**config.mk**
```make
export PLATFORM = ihp-sg13g2
export DESIGN_NAME = draw_wr_combiner
export DESIGN_NICKNAME = d
export VERILOG_FILES = /design/src/rtl/draw_wr_combiner_pkg.sv /design/src/rtl/draw_wr_combiner.sv
export SDC_FILE = /design/constraint.sdc
export NUM_CORES = 1
export LEC_CHECK = 0
export BUFFER_PORTS_ARGS = -buffer_cell sg13g2_buf_2
export CAP_MARGIN = 20
export CORE_MARGIN = 20
export CORE_UTILIZATION = 55
export DETAILED_ROUTE_END_ITERATION = 10
export PLACE_DENSITY = 0.84
export RECOVER_POWER = 50
export SLEW_MARGIN = 10
export SYNTH_ARGS = -nofsm -noshare
export SYNTH_HDL_FRONTEND = slang
export SYNTH_SLANG_ARGS = --single-unit
```
**constraint.sdc**
```tcl
create_clock -name clk -period 1.8 [get_ports clk]
set_clock_uncertainty 0.1 [all_clocks]
set_input_delay 0.09 -clock clk [delete_from_list [all_inputs] [get_ports clk]]
set_output_delay 0.09 -clock clk [all_outputs]
set_load 0.01 [all_outputs]
```
**src/rtl/draw_wr_combiner_pkg.sv**
```systemverilog
`timescale 1ns/1ps
`default_nettype none
// ============================================================================
// Module      : draw_wr_combiner_pkg
// Description : Shared types, constants and helpers for the draw write
//               combiner (merge-line record, output FSM states, nibble mask
//               expansion).
// Revision    : 1.0 - initial release
// ============================================================================
package draw_wr_combiner_pkg;

    // Default number of idle cycles before a partial merge line is pushed out
    localparam int DRAW_WRC_TIMEOUT = 8;

    // One pending VRAM write: word address, data and per-nibble write mask
    typedef struct packed {
        logic [15:0] addr;
        logic [15:0] data;
        logic [3:0]  mask;
    } vram_wr_line_t;

    // Output register state: empty, or holding a write until the arbiter acks
    typedef enum logic [0:0] {
        OUT_IDLE = 1'b0,
        OUT_WAIT = 1'b1
    } out_state_t;

    // Expand a 4-bit nibble mask to a 16-bit bit mask (bit3 -> [15:12])
    function automatic logic [15:0] nibble_expand(input logic [3:0] mask);
        logic [15:0] expanded;
        expanded = '0;
        for (int i = 0; i < 4; i++) begin
            expanded[i*4 +: 4] = {4{mask[i]}};
        end
        return expanded;
    endfunction

endpackage : draw_wr_combiner_pkg
`default_nettype wire

```
**src/rtl/draw_wr_combiner.sv**
```systemverilog
`timescale 1ns/1ps
`default_nettype none
// ============================================================================
// Module      : draw_wr_combiner
// Description : Merges consecutive draw-unit nibble writes to the same VRAM
//               word into one masked write. Holds a single merge line and a
//               single output register; back-pressures upstream by
//               withholding the accept pulse.
// Revision    : 1.0 - initial release
// ============================================================================
module draw_wr_combiner
    import draw_wr_combiner_pkg::*;
#(
    parameter int TIMEOUT_CYCLES = DRAW_WRC_TIMEOUT
) (
    input  logic        clk,
    input  logic        reset_n_i,
    // upstream (draw unit) write port
    input  logic        in_sel_i,
    input  logic        in_wr_i,
    input  logic [3:0]  in_mask_i,
    input  logic [15:0] in_addr_i,
    input  logic [15:0] in_data_i,
    output logic        in_ack_o,
    // force the merge line out
    input  logic        flush_i,
    // downstream (VRAM arbiter) write port
    input  logic        vram_ack_i,
    output logic        vram_sel_o,
    output logic        vram_wr_o,
    output logic [3:0]  vram_mask_o,
    output logic [15:0] vram_addr_o,
    output logic [15:0] vram_data_o,
    output logic        busy_o
);

    // Idle counter compare value; legal range is 1..255 so 8 bits suffice
    localparam logic [7:0] TIMEOUT_C = TIMEOUT_CYCLES[7:0];

    // ------------------------------------------------------------------------
    // State
    // ------------------------------------------------------------------------
    logic          ack_q,        ack_d;
    logic          line_valid_q, line_valid_d;
    vram_wr_line_t line_q,       line_d;
    logic [7:0]    idle_cnt_q,   idle_cnt_d;

    out_state_t    state_q;
    logic          vram_sel_q;
    logic          vram_wr_q;
    vram_wr_line_t out_q;

    // ------------------------------------------------------------------------
    // Request decode
    // ------------------------------------------------------------------------
    logic        req;
    logic        addr_hit;
    logic        out_free;
    logic        accept;
    logic        merge;
    logic        load;
    logic        conflict;
    logic        line_full;
    logic        timed_out;
    logic        flush_req;
    logic        handoff;
    logic [15:0] in_bitmask;

    // The ack cycle belongs to the request just accepted, so it is masked here
    assign req        = in_sel_i & ~ack_q;
    assign addr_hit   = line_valid_q & (in_addr_i == line_q.addr);
    // Output can take a new line if empty or being acked this very cycle
    assign out_free   = (state_q == OUT_IDLE) | vram_ack_i;
    // Reads, merges and loads into an empty line never stall; a different
    // address only goes through when the current line can move out now
    assign accept     = req & (~in_wr_i | ~line_valid_q | addr_hit | out_free);
    assign merge      = accept & in_wr_i & addr_hit;
    assign load       = accept & in_wr_i & ~addr_hit;
    assign conflict   = load & line_valid_q;

    assign line_full  = (line_q.mask == 4'b1111);
    assign timed_out  = (idle_cnt_q == TIMEOUT_C);
    // A merge in this cycle takes precedence; the full check then happens on
    // the following cycle with the merged mask
    assign flush_req  = line_valid_q & ~merge & (line_full | timed_out | flush_i);
    assign handoff    = out_free & (conflict | flush_req);

    assign in_bitmask = nibble_expand(in_mask_i);

    // Next-state for the merge line, accept pulse and idle counter
    always_comb begin
        ack_d        = accept;
        line_d       = line_q;
        line_valid_d = line_valid_q;

        if (merge) begin
            line_d.data = (line_q.data & ~in_bitmask) | (in_data_i & in_bitmask);
            line_d.mask = line_q.mask | in_mask_i;
        end else if (load) begin
            line_d.addr  = in_addr_i;
            line_d.data  = in_data_i & in_bitmask;
            line_d.mask  = in_mask_i;
            line_valid_d = 1'b1;
        end else if (handoff) begin
            line_valid_d = 1'b0;
        end

        if (accept || !line_valid_q) begin
            idle_cnt_d = 8'd0;
        end else if (timed_out) begin
            idle_cnt_d = idle_cnt_q;
        end else begin
            idle_cnt_d = idle_cnt_q + 8'd1;
        end
    end

    // Merge line, accept pulse and idle counter registers
    always_ff @(posedge clk or negedge reset_n_i) begin
        if (!reset_n_i) begin
            ack_q        <= 1'b0;
            line_valid_q <= 1'b0;
            line_q       <= '0;
            idle_cnt_q   <= 8'd0;
        end else begin
            ack_q        <= ack_d;
            line_valid_q <= line_valid_d;
            line_q       <= line_d;
            idle_cnt_q   <= idle_cnt_d;
        end
    end

    // Output FSM: captures the line on handoff and holds it until acked
    always_ff @(posedge clk or negedge reset_n_i) begin
        if (!reset_n_i) begin
            state_q    <= OUT_IDLE;
            vram_sel_q <= 1'b0;
            vram_wr_q  <= 1'b0;
            out_q      <= '0;
        end else begin
            case (state_q)
                OUT_IDLE: begin
                    if (handoff) begin
                        state_q    <= OUT_WAIT;
                        vram_sel_q <= 1'b1;
                        vram_wr_q  <= 1'b1;
                        out_q      <= line_q;
                    end
                end
                OUT_WAIT: begin
                    // Handoff here implies vram_ack_i, so the next write
                    // follows back-to-back with sel held high
                    if (handoff) begin
                        out_q <= line_q;
                    end else if (vram_ack_i) begin
                        state_q    <= OUT_IDLE;
                        vram_sel_q <= 1'b0;
                        vram_wr_q  <= 1'b0;
                    end
                end
                default: begin
                    state_q    <= OUT_IDLE;
                    vram_sel_q <= 1'b0;
                    vram_wr_q  <= 1'b0;
                end
            endcase
        end
    end

    // ------------------------------------------------------------------------
    // Outputs
    // ------------------------------------------------------------------------
    assign in_ack_o    = ack_q;
    assign vram_sel_o  = vram_sel_q;
    assign vram_wr_o   = vram_wr_q;
    assign vram_addr_o = out_q.addr;
    assign vram_data_o = out_q.data;
    assign vram_mask_o = out_q.mask;
    assign busy_o      = line_valid_q | (state_q == OUT_WAIT) | ack_q;

endmodule : draw_wr_combiner
`default_nettype wire

```
**ihp-sg13g2_excerpts/config.mk**
```make
# Some lines of ihp-sg13g2/config.mk
# The design's config.mk overrides what is set with ?=.
export DONT_USE_CELLS += \
sg13g2_lgcp_1 \
sg13g2_sighold \
sg13g2_slgcp_1 \
sg13g2_dfrbp_2
export IO_PLACER_V ?= Metal2
export IO_PLACER_H ?= Metal3
export MIN_ROUTING_LAYER    ?= Metal2
export MAX_ROUTING_LAYER    ?= Metal5
```
**ihp-sg13g2_excerpts/tech.lef**
```lef
# Some lines of ihp-sg13g2/lef/sg13g2_tech.lef
LAYER Metal1
  TYPE ROUTING ;
  DIRECTION HORIZONTAL ;
  PITCH 0.42 ;
  WIDTH 0.16 ;
END Metal1
LAYER Metal2
  TYPE ROUTING ;
  DIRECTION VERTICAL ;
  PITCH 0.48 ;
  WIDTH 0.20 ;
END Metal2
LAYER Metal3
  TYPE ROUTING ;
  DIRECTION HORIZONTAL ;
  PITCH 0.42 ;
  WIDTH 0.20 ;
END Metal3
LAYER Metal4
  TYPE ROUTING ;
  DIRECTION VERTICAL ;
  PITCH 0.48 ;
  WIDTH 0.20 ;
END Metal4
LAYER Metal5
  TYPE ROUTING ;
  DIRECTION HORIZONTAL ;
  PITCH 0.42 ;
  WIDTH 0.20 ;
END Metal5
# Some lines of ihp-sg13g2/lef/sg13g2_stdcell.lef
SITE CoreSite
  CLASS CORE ;
  SIZE 0.48 BY 3.78 ;
END CoreSite
```
**ihp-sg13g2_excerpts/setRC.tcl**
```tcl
# Some lines of ihp-sg13g2/setRC.tcl
# kohm/um and pF/um, for estimates until the routed wires are extracted.
set_layer_rc -layer Metal2 -resistance 2.53519E-03 -capacitance 1.69121E-04
set_layer_rc -layer Metal3 -resistance 1.54329E-03 -capacitance 1.82832E-04
set_layer_rc -layer Metal4 -resistance 6.31424E-04 -capacitance 1.66454E-04
set_layer_rc -layer Metal5 -resistance 6.84051E-04 -capacitance 8.57431E-05
set_wire_rc -signal -resistance 2.07259E-03 -capacitance 1.73072E-04
set_wire_rc -clock -resistance 2.48603E-03 -capacitance 1.44812E-04
```
**ihp-sg13g2_excerpts/cells.lib**
```liberty
/* An excerpt, not the whole library; the values are those that the flow read. Cells: for some kinds
   of gate, the type with the most instances after synthesis of the first run. It also covers part
   of the worst setup path after layout of the first run. Some of that path's arcs have their delay
   table, in full. Where several tables fit an arc's edges, the slowest sets its delay; tables that
   set no delay on this path are left out. Everything else is left out. */
/* ihp-sg13g2/lib/sg13g2_stdcell_typ_1p20V_25C.lib */
library (sg13g2_stdcell_typ_1p20V_25C) {
  delay_model : table_lookup;
  capacitive_load_unit (1,pf);
  leakage_power_unit : "1pW";
  time_unit : "1ns";
  voltage_unit : "1V";
  nom_temperature : 25;
  nom_voltage : 1.2;
  operating_conditions (sg13g2_stdcell_typ_1p20V_25C) {
    process : 1;
    temperature : 25;
    voltage : 1.2;
  }
  lu_table_template (TIMING_DELAY_7x7ds1) {
    variable_1 : input_net_transition;
    variable_2 : total_output_net_capacitance;
  }
  cell (sg13g2_buf_2) {
    area : 9.072;
    pin (X) {
      direction : "output";
      function : "A";
      timing () {
        related_pin : "A";
        timing_sense : positive_unate;
        timing_type : combinational;
        cell_fall (TIMING_DELAY_7x7ds1) {
          index_1 ("0.0186, 0.0966, 0.174, 0.3294, 0.6408, 1.263, 2.5074");
          index_2 ("0.001, 0.0468, 0.078, 0.1296, 0.216, 0.36, 0.6");
          values ( \
            "0.0610477, 0.122568, 0.157706, 0.215185, 0.311077, 0.470558, 0.736255", \
            "0.0973287, 0.160149, 0.195372, 0.252816, 0.348678, 0.508213, 0.773823", \
            "0.121182, 0.185907, 0.221283, 0.278717, 0.374545, 0.533945, 0.799671", \
            "0.154834, 0.224317, 0.259635, 0.317004, 0.4127, 0.572011, 0.837483", \
            "0.200369, 0.278554, 0.314848, 0.371552, 0.466412, 0.625818, 0.890958", \
            "0.25536, 0.348347, 0.386094, 0.442896, 0.537948, 0.696205, 0.961124", \
            "0.323575, 0.436744, 0.478766, 0.539276, 0.635419, 0.794093, 1.05872" \
          );
        }
      }
    }
    pin (A) {
      direction : "input";
      capacitance : 0.00261926;
      rise_capacitance : 0.002663;
      fall_capacitance : 0.00257552;
    }
  }
  cell (sg13g2_dfrbpq_1) {
    area : 48.9888;
    cell_leakage_power : 510.516;
    pin (Q) {
      direction : "output";
      function : "IQ";
    }
    pin (CLK) {
      direction : "input";
      capacitance : 0.00276968;
      rise_capacitance : 0.00296935;
      fall_capacitance : 0.00253673;
    }
    pin (D) {
      direction : "input";
      capacitance : 0.00141962;
      rise_capacitance : 0.00140953;
      fall_capacitance : 0.00142972;
    }
    pin (RESET_B) {
      direction : "input";
      capacitance : 0.00508666;
      rise_capacitance : 0.00509659;
      fall_capacitance : 0.00507838;
    }
    ff (IQ,IQN) {
      clear : "RESET_B'";
      clocked_on : "CLK";
      next_state : "D";
    }
  }
  cell (sg13g2_inv_1) {
    area : 5.4432;
    cell_leakage_power : 63.0032;
    pin (Y) {
      direction : "output";
      function : "!(A)";
    }
    pin (A) {
      direction : "input";
      capacitance : 0.00286745;
      rise_capacitance : 0.0029192;
      fall_capacitance : 0.00281571;
    }
  }
  cell (sg13g2_mux2_1) {
    area : 18.144;
    cell_leakage_power : 246.339;
    pin (X) {
      direction : "output";
      function : "(!S*A0)+(S*A1)";
    }
    pin (A0) {
      direction : "input";
      capacitance : 0.00278055;
      rise_capacitance : 0.00282301;
      fall_capacitance : 0.00273808;
    }
    pin (A1) {
      direction : "input";
      capacitance : 0.00288461;
      rise_capacitance : 0.0029269;
      fall_capacitance : 0.00284232;
    }
    pin (S) {
      direction : "input";
      capacitance : 0.00505031;
      rise_capacitance : 0.00509659;
      fall_capacitance : 0.00500403;
    }
  }
  cell (sg13g2_nand4_1) {
    area : 10.8864;
    cell_leakage_power : 91.5718;
    pin (Y) {
      direction : "output";
      function : "!(A*B*C*D)";
    }
    pin (A) {
      direction : "input";
      capacitance : 0.00287103;
      rise_capacitance : 0.00290247;
      fall_capacitance : 0.00283958;
    }
    pin (B) {
      direction : "input";
      capacitance : 0.00301034;
      rise_capacitance : 0.00310698;
      fall_capacitance : 0.00291369;
    }
    pin (C) {
      direction : "input";
      capacitance : 0.00302907;
      rise_capacitance : 0.00313842;
      fall_capacitance : 0.00291972;
    }
    pin (D) {
      direction : "input";
      capacitance : 0.00299934;
      rise_capacitance : 0.00312127;
      fall_capacitance : 0.00287742;
    }
  }
  cell (sg13g2_o21ai_1) {
    area : 9.072;
    cell_leakage_power : 126.64;
    pin (Y) {
      direction : "output";
      function : "!((A1+A2)*B1)";
    }
    pin (A1) {
      direction : "input";
      capacitance : 0.00337155;
      rise_capacitance : 0.00346418;
      fall_capacitance : 0.00327892;
    }
    pin (A2) {
      direction : "input";
      capacitance : 0.0033406;
      rise_capacitance : 0.00352754;
      fall_capacitance : 0.00315366;
    }
    pin (B1) {
      direction : "input";
      capacitance : 0.00320963;
      rise_capacitance : 0.00329962;
      fall_capacitance : 0.00311964;
    }
  }
  cell (sg13g2_xor2_1) {
    area : 14.5152;
    pin (X) {
      direction : "output";
      function : "(A^B)";
      timing () {
        related_pin : "A";
        timing_sense : positive_unate;
        timing_type : combinational;
        when : "!B";
        cell_fall (TIMING_DELAY_7x7ds1) {
          index_1 ("0.0186, 0.0966, 0.174, 0.3294, 0.6408, 1.263, 2.5074");
          index_2 ("0.001, 0.0234, 0.039, 0.0648, 0.108, 0.18, 0.3");
          values ( \
            "0.0876569, 0.14919, 0.184604, 0.242274, 0.338195, 0.498148, 0.764441", \
            "0.116582, 0.179129, 0.214719, 0.272396, 0.368409, 0.528318, 0.794548", \
            "0.136023, 0.200303, 0.236138, 0.293985, 0.390034, 0.549977, 0.81617", \
            "0.163493, 0.231387, 0.267732, 0.325972, 0.422253, 0.582286, 0.848592", \
            "0.200369, 0.275194, 0.312101, 0.370525, 0.467085, 0.627113, 0.893646", \
            "0.24492, 0.331652, 0.371307, 0.431074, 0.527331, 0.686868, 0.953072", \
            "0.297372, 0.403567, 0.447461, 0.510673, 0.610219, 0.771022, 1.03849" \
          );
        }
      }
    }
    pin (A) {
      direction : "input";
      capacitance : 0.00574527;
      rise_capacitance : 0.00581365;
      fall_capacitance : 0.00567688;
    }
    pin (B) {
      direction : "input";
      capacitance : 0.00513561;
      rise_capacitance : 0.00521677;
      fall_capacitance : 0.00505445;
    }
  }
}
```
# Word level (Yosys, flattened, before mapping)
# Cells that the tools add are included.
# op_classes
n_mux	15
order_cmp	0
bitwise	30
n_eq_ne	7
reduce_logical	7
multipliers	0
div_mod_pow	0
addsub	1
shift	0
# ops
op	n
2-to-1 mux 20 bit	2
2-to-1 mux 36 bit	1
bitwise AND 16 bit	2
== test 16 bit	1
2-to-1 mux 8 bit	2
NOT 16 bit	1
bitwise OR 16 bit	1
bitwise AND 1 bit	10
bitwise OR 1 bit	9
adder 8 x 1 -> 8 bit (second input constant)	1
== test 8 x 4 -> 1 bit (second input constant)	1
2-to-1 mux 1 bit	8
inequality test 2 bit (second input constant)	3
NOT 1 bit	6
== test 4 bit (second input constant)	1
bitwise OR 4 bit	1
one-hot mux 1 bit (2 select lines)	2
AND reduction 2 bit	2
nonzero test 2 bit	2
AND reduction 3 bit	1
inequality test 2 x 1 -> 1 bit (second input constant)	1
logical NOT 1 bit	1
logical OR 1 bit	1
# word_totals
output_inout_bits	40
mem_bits_rw	0
wordCells	71
latchBits	0
n_memories	0
inputBits	42
mem_bits_ro	0
register_bits	84

# Logic depth before layout (Yosys ltp)
# Gate-level depths: netlist of the first run.
# depth
depth_word	14
ltp_mapped	8

# Least setup slack after synthesis of the first run
# No wires, ideal clock.
# synth_timing
path_type	register to register
from	register line_q[30] in the netlist's numbering
to	register out_q, in the netlist vram_addr_o[8]
arrival_time_ns	1.188
path_buffers	2
stages_incl_launch_ff	9
period_less_slack_ns	1.406
required_time_ns	1.582
slack_ns	0.394
setup_ns	0.118
cell_sequence	dfrbpq_1 > xor2_1 > nor4_2 > and4_1 > nand3_1 > and3_1 > buf_8 > buf_16 > mux2_1
# synth_between
elab_chain_len	12
word_cells_on_any_way	15
# synth_lines
item	line	text
from (decl)	draw_wr_combiner.sv:45	vram_wr_line_t line_q, line_d;
from (signal assigned)	draw_wr_combiner.sv:127	line_q <= line_d;
== test 16 bit *	draw_wr_combiner.sv:71	assign addr_hit = line_valid_q & (in_addr_i == line_q.addr);
bitwise AND 1 bit *	draw_wr_combiner.sv:71	
bitwise OR 1 bit (2 in series)	draw_wr_combiner.sv:76	assign accept = req & (~in_wr_i | ~line_valid_q | addr_hit | out_free);
bitwise AND 1 bit	draw_wr_combiner.sv:76	
bitwise AND 1 bit	draw_wr_combiner.sv:77, draw_wr_combiner.sv:78	
bitwise AND 1 bit	draw_wr_combiner.sv:77	assign merge = accept & in_wr_i & addr_hit;
NOT 1 bit (no line)	n/a	
bitwise AND 1 bit (2 in series)	draw_wr_combiner.sv:85	assign flush_req = line_valid_q & ~merge & (line_full | timed_out | flush_i);
bitwise OR 1 bit *	draw_wr_combiner.sv:86	assign handoff = out_free & (conflict | flush_req);
bitwise AND 1 bit *	draw_wr_combiner.sv:86	
to (signal assigned)	draw_wr_combiner.sv:146	out_q <= line_q;
to (signal assigned)	draw_wr_combiner.sv:153	out_q <= line_q;
to (decl)	draw_wr_combiner.sv:51	vram_wr_line_t out_q;
# Mark *: on every way between the ends. The rest lies on a longest branch, timed or not.
# A chain may end at the register's enable or synchronous reset.

# Final worst setup path of the first run
# layout_timing
from	input in_addr_i[3]
to	register out_q, in the netlist vram_addr_o[7]
# layout_between
elab_chain_len	12
word_cells_on_any_way	15
# layout_lines
item	line	text
from (decl)	draw_wr_combiner.sv:22	input logic [15:0] in_addr_i,
== test 16 bit *	draw_wr_combiner.sv:71	
bitwise AND 1 bit *	draw_wr_combiner.sv:71	
bitwise OR 1 bit (2 in series)	draw_wr_combiner.sv:76	
bitwise AND 1 bit	draw_wr_combiner.sv:76	
bitwise AND 1 bit	draw_wr_combiner.sv:77, draw_wr_combiner.sv:78	
bitwise AND 1 bit	draw_wr_combiner.sv:77	
NOT 1 bit (no line)	n/a	
bitwise AND 1 bit (2 in series)	draw_wr_combiner.sv:85	
bitwise OR 1 bit *	draw_wr_combiner.sv:86	
bitwise AND 1 bit *	draw_wr_combiner.sv:86	
# Marked as above.

# Cells and area after synthesis of the first run, for the excerpt's cell types
# synth_cells_by_type
cell_type	n	area_um2
dfrbpq_1	84	4115.1
mux2_1	51	925.3
inv_1	28	152.4
nand4_1	20	217.7
o21ai_1	19	172.4
xor2_1	15	217.7
buf_2	4	36.3
types not in the excerpt (22)	80	923.5
total	301	6760.4

# Worst setup path after layout of the first run, arc by arc
# Loads are pin plus wire capacitance. Wire resistance can move a delay away from a plain table lookup.
# layout_path_start
path_type	input to register
port_arrival_ns	0.0900
# layout_arcs
cell_type	arc	edges	wire_delay_in_ns	input_transition_ns	fanout	output_load_pF	arc_delay_ns	t_out_ns
dlygate4sd3_1	A to X	fall to fall	0.0000	0.0000	1	0.0096	0.3787	0.4687
buf_2	A to X	fall to fall	0.0001	0.0560	2	0.0145	0.0967	0.5655
xor2_1	A to X	fall to fall	0.0002	0.0351	1	0.0084	0.1142	0.6798
nor4_2	A to Y	fall to rise	0.0001	0.0742	2	0.0147	0.2117	0.8916
and4_2	C to X	rise to rise	0.0003	0.1781	4	0.0184	0.2556	1.1475
nand3_1	A to Y	rise to fall	0.0004	0.0717	3	0.0107	0.1233	1.2712
and3_1	C to X	fall to fall	0.0001	0.1141	2	0.0138	0.1475	1.4188
buf_2	A to X	fall to fall	0.0000	0.0543	6	0.0315	0.1186	1.5375
buf_2	A to X	fall to fall	0.0004	0.0606	8	0.0562	0.1526	1.6905
mux2_1	S to X	fall to rise	0.0014	0.0951	1	0.0043	0.1586	1.8505
# layout_capture
arrival_time_ns	1.8505
required_time_ns	1.9155
slack_ns	0.0650

==> impl_results.md, run 1 <==
- Worst slew pin tran: 322 ps
- DR iter-0 viols: roughly 160
- Hold path startpoint: flush_i
- Hold WS: 56.4 ps
- Mapped Cells: between 300 and 400
- Yosys cell types: 29
- Worst EP arrival: ~1900 ps
- P_leak: 267 nW
- Antenna viol nets, final: 0
- Fraction of layout cells with a size suffix above 1: 0.147
- Commonest non-fill, non-tap cell in the layout: dfrbpq_1
- Pin count of the biggest net entering global routing: 17
- Remaining global-route overflow: 0
- Largest area contributor in the netlist: dfrbpq_1
- Relative slew slack: 0.872
- Antenna diodes: 0
- WL final: between 10000 and 15000 µm
- CP max FO: 8
- Power Density: ~700 mW/mm²
- Chip height: about 150 µm
- Failing checks: fanout limit
- Initial antenna violation count: 0
- Worst setup margin: roughly 65 ps
- CP startpoint kind: primary input
- Clock slew seen by the registers of the worst setup and hold paths: 40 ps
- Root buf cell: buf_4
- CP Launch Point: in_addr_i[3]
- Slew Limit Fails: 0
- CTS buffer count: 17
- CTS tree: built
- Setup_tns: 0 ps
- Mean Syn Cell Area: 22.5 µm²
- GRT Total Usage: 0.0857
- Setup-failing EPs final: 0
- Detailed Routing Iterations Pass 1: 4
- Crit end category: flop
- Max IR drop VDD: slightly above 7 mV
- Top cell type's share of synthesized area: 0.609
- Synthesized area: approximately 0.0068 mm²
- Hold/Removal Path Class: primary input to flop
- Core area: between 0.01 and 0.015 mm²
- P&R area growth vs syn: 26.7%
- Clock Tree Buf Depth: 2
- Crit share post-route: 0.964
- Port Buf Inserts: a little over 80
- Row Count: 28
- Max Cap Viol: 0
- #FFs+latches synth: 84
- Via density: ~6.2
- Post-DR wirelength/cell: 29.2 µm
- Post-DP HPWL: about 9500 µm
- Dpl ws: between 100 and 150 ps
- DIE AREA: ~0.023 mm²
- Critical path class: primary input to flop
- CTS H-tree lvls: 4
- Most frequent cells in the layout: 84 x dfrbpq_1, 66 x buf_1, 51 x mux2_1
- Final worst path period need: 1740 ps
- Well Taps: 0
- Initial Util: 0.579
- Post-synthesis sequential area ratio: 0.609
- Vias in the first global route: slightly above 3000
- Io pins: approximately 80
- First-pass GRT wire length: between 20000 and 25000 µm
- Pwr Total: approximately 0.0059 W
- Pins over their fanout limit: 1
- CTS sink count: 84
- DRC errors left: 0
- Synthesized net count: around 340
- Worst Path Required: 1920 ps
- Leading post-synthesis cells by cell area: dfrbpq_1 61%, mux2_1 14%, nand4_1 3.2%
- RSZ-0062 raised after global routing: no
- Final hold vios: 0
- Worst reg2reg startpoint: line_q[20]
- Run status: finished with violations
- Skew-Pair Late Insertion Delay: roughly 330 ps
- Nets: around 500
- Max Fclk: 576 MHz
- Synth Warn #: 1
- GP Congestion: between 0.5 and 0.6
- Via count: just under 3000
- Die Width: 151 µm
==> cell families after synthesis <==
| family | share of synthesized area |
|---|---|
| buffers and inverters | 0.0558 |
| flip-flops | 0.609 |
| AND/OR/NAND/NOR | 0.105 |
| AO/OA/AOI/OAI | 0.0502 |
| multiplexers | 0.137 |
| XOR/XNOR | 0.0429 |
==> path summary, 6_finish.rpt <==
path                                  end  slack (ps)  depth (start not counted)
setup reg to reg           vram_addr_o[7]          80                          8
min in group asynchronous  vram_data_o[7]         320                          2
hold reg to reg                 line_q[6]         200                          2
setup / recovery           vram_addr_o[7]          60                         10
max in group asynchronous       line_q[0]         740                          4
hold / removal                    state_q          60                          5
==> cells in the mapped netlist, drive strengths merged <==
master,instances
nor2b,4
and2,2
and4,1
nor3,9
xor2,15
nor4,4
inv,28
nand4,20
o21ai,19
nor2,12
a21oi,10
nand3,3
a22oi,1
dfrbpq,84
nand2b,4
or3,1
nand2,7
mux2,51
and3,3
buf,12
a21o,4
xnor2,5
a221oi,1
nand3b,1
==> metal layers <==
metal / vias to the layer above / routed length, µm / track usage
Metal2: 1354 / 7540 / 0.231
Metal5: - / 11 / 0
Metal1: 1444 / - / -
Metal3: 115 / 5430 / 0.120
Metal4: 2 / 718 / 0.00493
==> stage by stage <==
| step | util | std cells | cell area, µm² |
|---|---|---|---|
| after CTS | 0.739 | 470 | 8630 |
| after global placement | 0.643 | 401 | 7520 |
| after detailed placement | 0.643 | 401 | 7520 |
| after floorplan | - | 301 | 6760 |
| final | 0.733 | 470 | 8570 |
| after global routing | 0.733 | 470 | 8570 |
==> critical path, stage by stage <==
cell,delay [ps]
dlygate4sd3_1,380
buf_2,100
xor2_1,110
nor4_2,210
and4_2,260
nand3_1,120
and3_1,150
buf_2,120
buf_2,150
mux2_1,160
==> registers in the layout (all words and copies together) (netlist names) <==
| register | flops |
|---|---|
| state_q | 1 |
| line_valid_q | 1 |
| in_ack_o | 1 |
| vram_mask_o | 4 |
| line_q | 36 |
| idle_cnt_q | 8 |
| vram_data_o | 16 |
| vram_wr_o | 1 |
| vram_addr_o | 16 |
==> timing repair <==
| item | in CTS | in global routing |
|---|---|---|
| gates resized for setup | 0 | 2 |
| hold endpoints to repair | 43 | 0 |
| endpoints found under the setup margin | 0 | 5 |
| hold buffers | 40 | 0 |
| setup buffers | 0 | 0 |
==> layout make-up <==
type	count	area, µm²
clock buffer	17	392
clock inverter	12	65.3
fill	462	3120
inverter	28	152
multi-input combinational	177	2280
sequential	84	4120
timing repair buffer	152	1560
==> power breakdown <==
part | internal [W] | switching (W) | total (W)
logic | 0.000643 | 0.000524 | 0.00117
registers | 0.00330 | 0.000243 | 0.00354
clock network | 0.000690 | 0.000499 | 0.00119
No activity file was read; power rests on OpenSTA's default activity.
==> inputs of run 2 (changes only) <==
Clock period 1.8 ns to 2 ns, I/O delays scaled along.
==> impl_results.md, run 2 (same netlist as run 1, synthesis figures left out) <==
- Crit end category: flop
- Sw Ratio: 0.221
- Final non-filler cell total: 485
- Crit share post-route: 0.981
- Final worst path period need: slightly below 2000 ps
- Layout fillers: between 400 and 500
- CTS buffer count: 17
- GP Congestion: approximately 0.51
- Vias in the first global route: about 3200
- Slew Limit Fails: 0
- Metal4 Wirelength: between 1000 and 1500 µm
- Comb pwr share: 0.199
- Via density: around 6.3
- Nets: between 500 and 600
- Initial Util: 0.579
- Die Width: about 150 µm
- Max Fclk: between 500 and 600 MHz
- Relative slew slack: 0.835
- Fraction of layout cells with a size suffix above 1: 0.142
- Worst Path Required: 2100 ps
- GRT Total Usage: 0.0941
- Run status: finished with violations
- Number of flip-flops in the largest register: 36
- CP max FO: 8
- Power Density: between 600 and 700 mW/mm²
- DRC errors left: 0
- Clock slew seen by the registers of the worst setup and hold paths: roughly 40 ps
- CTS sink count: 84
- Io pins: a little over 80
- Setup-failing EPs final: 0
- Hold/Removal Path Class: primary input to flop
- First-pass GRT wire length: ~23000 µm
- Max Cap Viol: 0
- Antenna diodes: 0
- Final hold vios: 0
- Reg-to-reg slack, setup: ~50 ps
- Flop pwr share: 0.600
- Row Count: 28
- CTS H-tree lvls: 4
- Pin count of the biggest net entering global routing: 17
- Sw Pwr: 0.00118 W
- Chip height: approximately 150 µm
- Metal3 routed WL: ~5800 µm
- Antenna viol nets, final: 0
- P_leak: about 260 nW
- Post-DR wirelength/cell: roughly 31 µm
- CP startpoint kind: primary input
- Initial antenna violation count: 0
- Most frequent cells in the layout: 84 x dfrbpq_1, 69 x buf_1, 53 x dlygate4sd3_1
- Fin util: 0.751
- DR iter-0 viols: between 150 and 200
- Worst slew pin tran: 413 ps
- DIE AREA: ~0.023 mm²
- Remaining global-route overflow: 0
- Worst EP arrival: roughly 2100 ps
- Pins over their fanout limit: 1
- Max layer used: Metal5
- Port Buf Inserts: slightly above 80
- Metal2 WL: 7870 µm
- Post-DP HPWL: 9570 µm
- Skew-Pair Late Insertion Delay: ~340 ps
- DP Cell Count: around 400
- Commonest non-fill, non-tap cell in the layout: dfrbpq_1
- WL final: 15100 µm
- CTS tree: built
- Critical path class: primary input to flop
- Pint: about 0.0042 W
- Failing checks: fanout limit
- Root buf cell: buf_4
- Well Taps: 0
- Hold WS: around 89 ps
- Via count: 3076
- Largest register by flop count: line_q
- Core area: about 0.012 mm²
- Max IR drop VDD: approximately 6.5 mV
- Clock Tree Buf Depth: 2
- P&R area growth vs syn: 29.8%
- Clock group share of total power: 0.201
- Detailed Routing Iterations Pass 1: 5
==> run 2: cell count changes in the layout (fill, tap and decap cells not counted), sizes merged <==
cell         delta
dlygate4sd3    +13
buf             +2
==> run 2: final timing paths <==
| path | from | endpoint | cells after the start |
|---|---|---|---|
| worst max-delay path | in_addr_i[14] | line_q[9] | 10 |
| worst min-delay path | flush_i | state_q | 5 |
| worst max register to register | line_q[34] | line_q[9] | 8 |
| worst min register to register | line_q[12] | line_q[12] | 2 |
| max in group asynchronous | reset_n_i | line_q[17] | 5 |
| min in group asynchronous | reset_n_i | vram_data_o[0] | 2 |
==> run 2: worst max-delay path, cell delays in order <==
cell	delay [ps]
dlygate4sd3_1	370
buf_2	90
xor2_1	120
nor4_2	190
and4_2	250
a21o_2	170
buf_4	140
nand4_1	130
dlygate4sd3_1	430
o21ai_1	60
==> run 2: per-stage QoR <==
step | instance area [µm²] | worst slack (ps) | setup TNS [ps] | power [W]
after floorplan | 6760 | 594 | 0 | 0.00386
after global placement | 7460 | 366 | 0 | 0.00421
after detailed placement | 7460 | 293 | 0 | 0.00426
after CTS | 8820 | 49.5 | 0 | 0.00536
after global routing | 8780 | -6.48 | -8.27 | 0.00554
final | 8780 | 39.0 | 0 | 0.00534
==> run 2: final cells by class <==
cell class / count / area, µm² / share of cell area
clock buffer: 17 / 392 / 0.0447
clock inverter: 12 / 65.3 / 0.00744
inverter: 28 / 152 / 0.0174
multi-input combinational: 177 / 2270 / 0.259
sequential: 84 / 4120 / 0.469
timing repair buffer: 167 / 1780 / 0.203
==> run 2: routing by layer <==
layer | GRT usage | vias to the layer above
Metal4 | 0.0158 | 6
Metal1 | - | 1475
Metal3 | 0.129 | 170
Metal2 | 0.247 | 1425
Metal5 | 0 | -
==> run 2: timing repair <==
action	CTS	global route
hold endpoints to repair	44	0
endpoints found under the setup margin	0	16
setup buffers	0	7
hold buffers	55	0
resized for setup	0	6
==> run 2: power by group through the flow <==
stage / registers, W / logic, W / clock network (W)
finish: 0.00320 / 0.00106 / 0.00107
global route: 0.00325 / 0.00115 / 0.00114
CTS: 0.00320 / 0.00110 / 0.00107
detailed placement: 0.00322 / 0.00104 / 0
global placement: 0.00320 / 0.00101 / 0
floorplan: 0.00322 / 0.000641 / 0
==> inputs of run 3 (changes only) <==
Settings changed: CORE_UTILIZATION 55 to 34, GPL_TIMING_DRIVEN set to 0, PLACE_DENSITY 0.84 to 0.57.
Clock period 2 ns to 2.26 ns, I/O delays scaled along.
==> impl_results.md, run 3 (same netlist as run 1, synthesis figures left out) <==
- Via count: between 2000 and 3000
- GRT Total Usage: 0.0591
- Initial antenna violation count: 0
- Max Cap Viol: 0
- Setup_tns: 0 ps
- Slew Limit Fails: 0
- Commonest non-fill, non-tap cell in the layout: dfrbpq_1
- Post-DP HPWL: ~10000 µm
- Io pins: 82
- Worst Path Required: between 2000 and 2500 ps
- DR iter-0 viols: between 100 and 150
- Detailed Routing Iterations Pass 1: 4
- CTS H-tree lvls: 4
- Flop pwr share: 0.522
- Fin util: 0.486
- Clock Tree Buf Depth: 2
- Run status: finished with violations
- CP startpoint kind: primary input
- Via density: roughly 5.7
- CTS tree: built
- Clock group share of total power: 0.292
- Worst EP arrival: ~2200 ps
- Core area: about 0.019 mm²
- Number of flip-flops in the largest register: 36
- Port Buf Inserts: just over 80
- GP Congestion: about 0.52
- Antenna viol nets, final: 0
- Skew-Pair Late Insertion Delay: about 290 ps
- Remaining global-route overflow: 0
- RSZ-0062 raised after global routing: no
- Largest register by flop count: line_q
- Antenna diodes: 0
- First-pass GRT wire length: ~21000 µm
- Fraction of layout cells with a size suffix above 1: 0.147
- Sw Pwr: roughly 0.0011 W
- Max Fclk: about 470 MHz
- Sw Ratio: 0.203
- Initial Util: 0.353
- P&R area growth vs syn: 37.5%
- Comb pwr share: 0.185
- DRC errors left: 0
- Hold/Removal Path Class: primary input to async pin
- Pint: about 0.0043 W
- Slowest-stage cell, CP: dlygate4sd3_1
- Clock slew seen by the registers of the worst setup and hold paths: about 30 ps
- Row Count: 36
- Pins over their fanout limit: 1
- Die Width: about 180 µm
- CTS buffer count: 17
- Nets: 521
- Setup bufs post-CTS: 0
- CP max FO: 8
- Crit share post-route: 0.941
- Worst slew pin tran: a little under 400 ps
- Reg-to-reg slack, setup: 190 ps
- Crit end category: flop
- Failing checks: fanout limit
- Most frequent CP cell: buf_2
- Relative slew slack: 0.842
- Most frequent cells in the layout: 84 x dfrbpq_1, 66 x buf_1, 54 x dlygate4sd3_1
- Well Taps: 0
- Final worst path period need: 2130 ps
- Worst-path cell chain: dlygate4sd3_1, buf_2, xor2_1, nor4_2, and4_1, a21o_1, buf_2, buf_2, buf_2, nand4_1, dlygate4sd3_1, o21ai_1
- WL final: approximately 14000 µm
- P_leak: between 600 and 700 nW
- Pin count of the biggest net entering global routing: 17
- DIE AREA: 0.0328 mm²
- CTS sink count: 84
- Power Density: 578 mW/mm²
- Final hold vios: 0
- Max IR drop VDD: roughly 4.2 mV
- Chip height: about 180 µm
- Vias in the first global route: between 3000 and 4000
- Root buf cell: buf_8
- CP max stage delay: around 410 ps
- Post-DR wirelength/cell: approximately 28 µm
- Setup-failing EPs final: 0
- Critical path class: primary input to flop
run 3: cell types whose count changed in the layout (fill, tap and decap cells not counted), sizes merged:
cell         previous run  this run
dlygate4sd3            53        54
buf                   131       134
run 3: worst paths after layout:
path,cells after the start,endpoint,from
min in group clk,5,state_q,flush_i
max in group asynchronous,5,line_q[7],reset_n_i
worst min-delay path,2,vram_wr_o,reset_n_i
worst min register to register,2,line_q[6],line_q[6]
worst max register to register,10,line_q[9],line_q[20]
worst max-delay path,12,line_q[9],in_addr_i[10]
run 3: layout make-up:
type	count	area [µm²]
multi-input combinational	177	2270
sequential	84	4120
timing repair buffer	159	1720
clock buffer	17	749
buffer	12	225
fill	1055	9840
inverter	28	152
clock inverter	12	65.3
run 3: per-stage QoR:
| step | area (µm²) | setup WS, ps | total power, W | hold WS, ps | std cells |
|---|---|---|---|---|---|
| after floorplan | 6760 | 854 | 0.00341 | 107 | 301 |
| after CTS | 9370 | 88.3 | 0.00549 | 97.3 | 489 |
| after detailed placement | 7670 | 13.2 | 0.00386 | 191 | 406 |
| after global placement | 7500 | 592 | 0.00382 | 187 | 382 |
| final | 9300 | 134 | 0.00537 | 85.2 | 489 |
| after global routing | 9300 | 25.9 | 0.00560 | 115 | 489 |
run 3: power groups by stage:
stage | sequential (W) | clock [W] | combinational (W)
after global placement | 0.00283 | 0 | 0.000998
final | 0.00280 | 0.00157 | 0.000996
after floorplan | 0.00285 | 0 | 0.000567
after detailed placement | 0.00283 | 0 | 0.00103
after CTS | 0.00282 | 0.00159 | 0.00108
after global routing | 0.00285 | 0.00165 | 0.00110
run 3: per-layer routing:
layer | GRT usage | wire [µm] | share of wire | vias to the layer above
Metal3 | 0.0975 | 6400 | 0.46 | 46
Metal1 | - | - | - | 1486
Metal4 | 0 | 226 | 0.016 | 2
Metal5 | 0 | 3 | 0.00022 | -
Metal2 | 0.144 | 7300 | 0.52 | 1273
run 3: repair_timing:
action / CTS / global route
hold endpoints to repair: 39 / 0
gates resized for setup: 1 / 1
setup endpoints to repair: 2 / 8
hold buffers: 54 / 0
run 3: critical path, delay by kind of cell:
| kind | cells | cell delay (ps) |
|---|---|---|
| AND/OR/NAND/NOR | 3 | 570 |
| AO/OA/AOI/OAI | 2 | 160 |
| buffers and inverters | 6 | 1230 |
| XOR/XNOR | 1 | 100 |
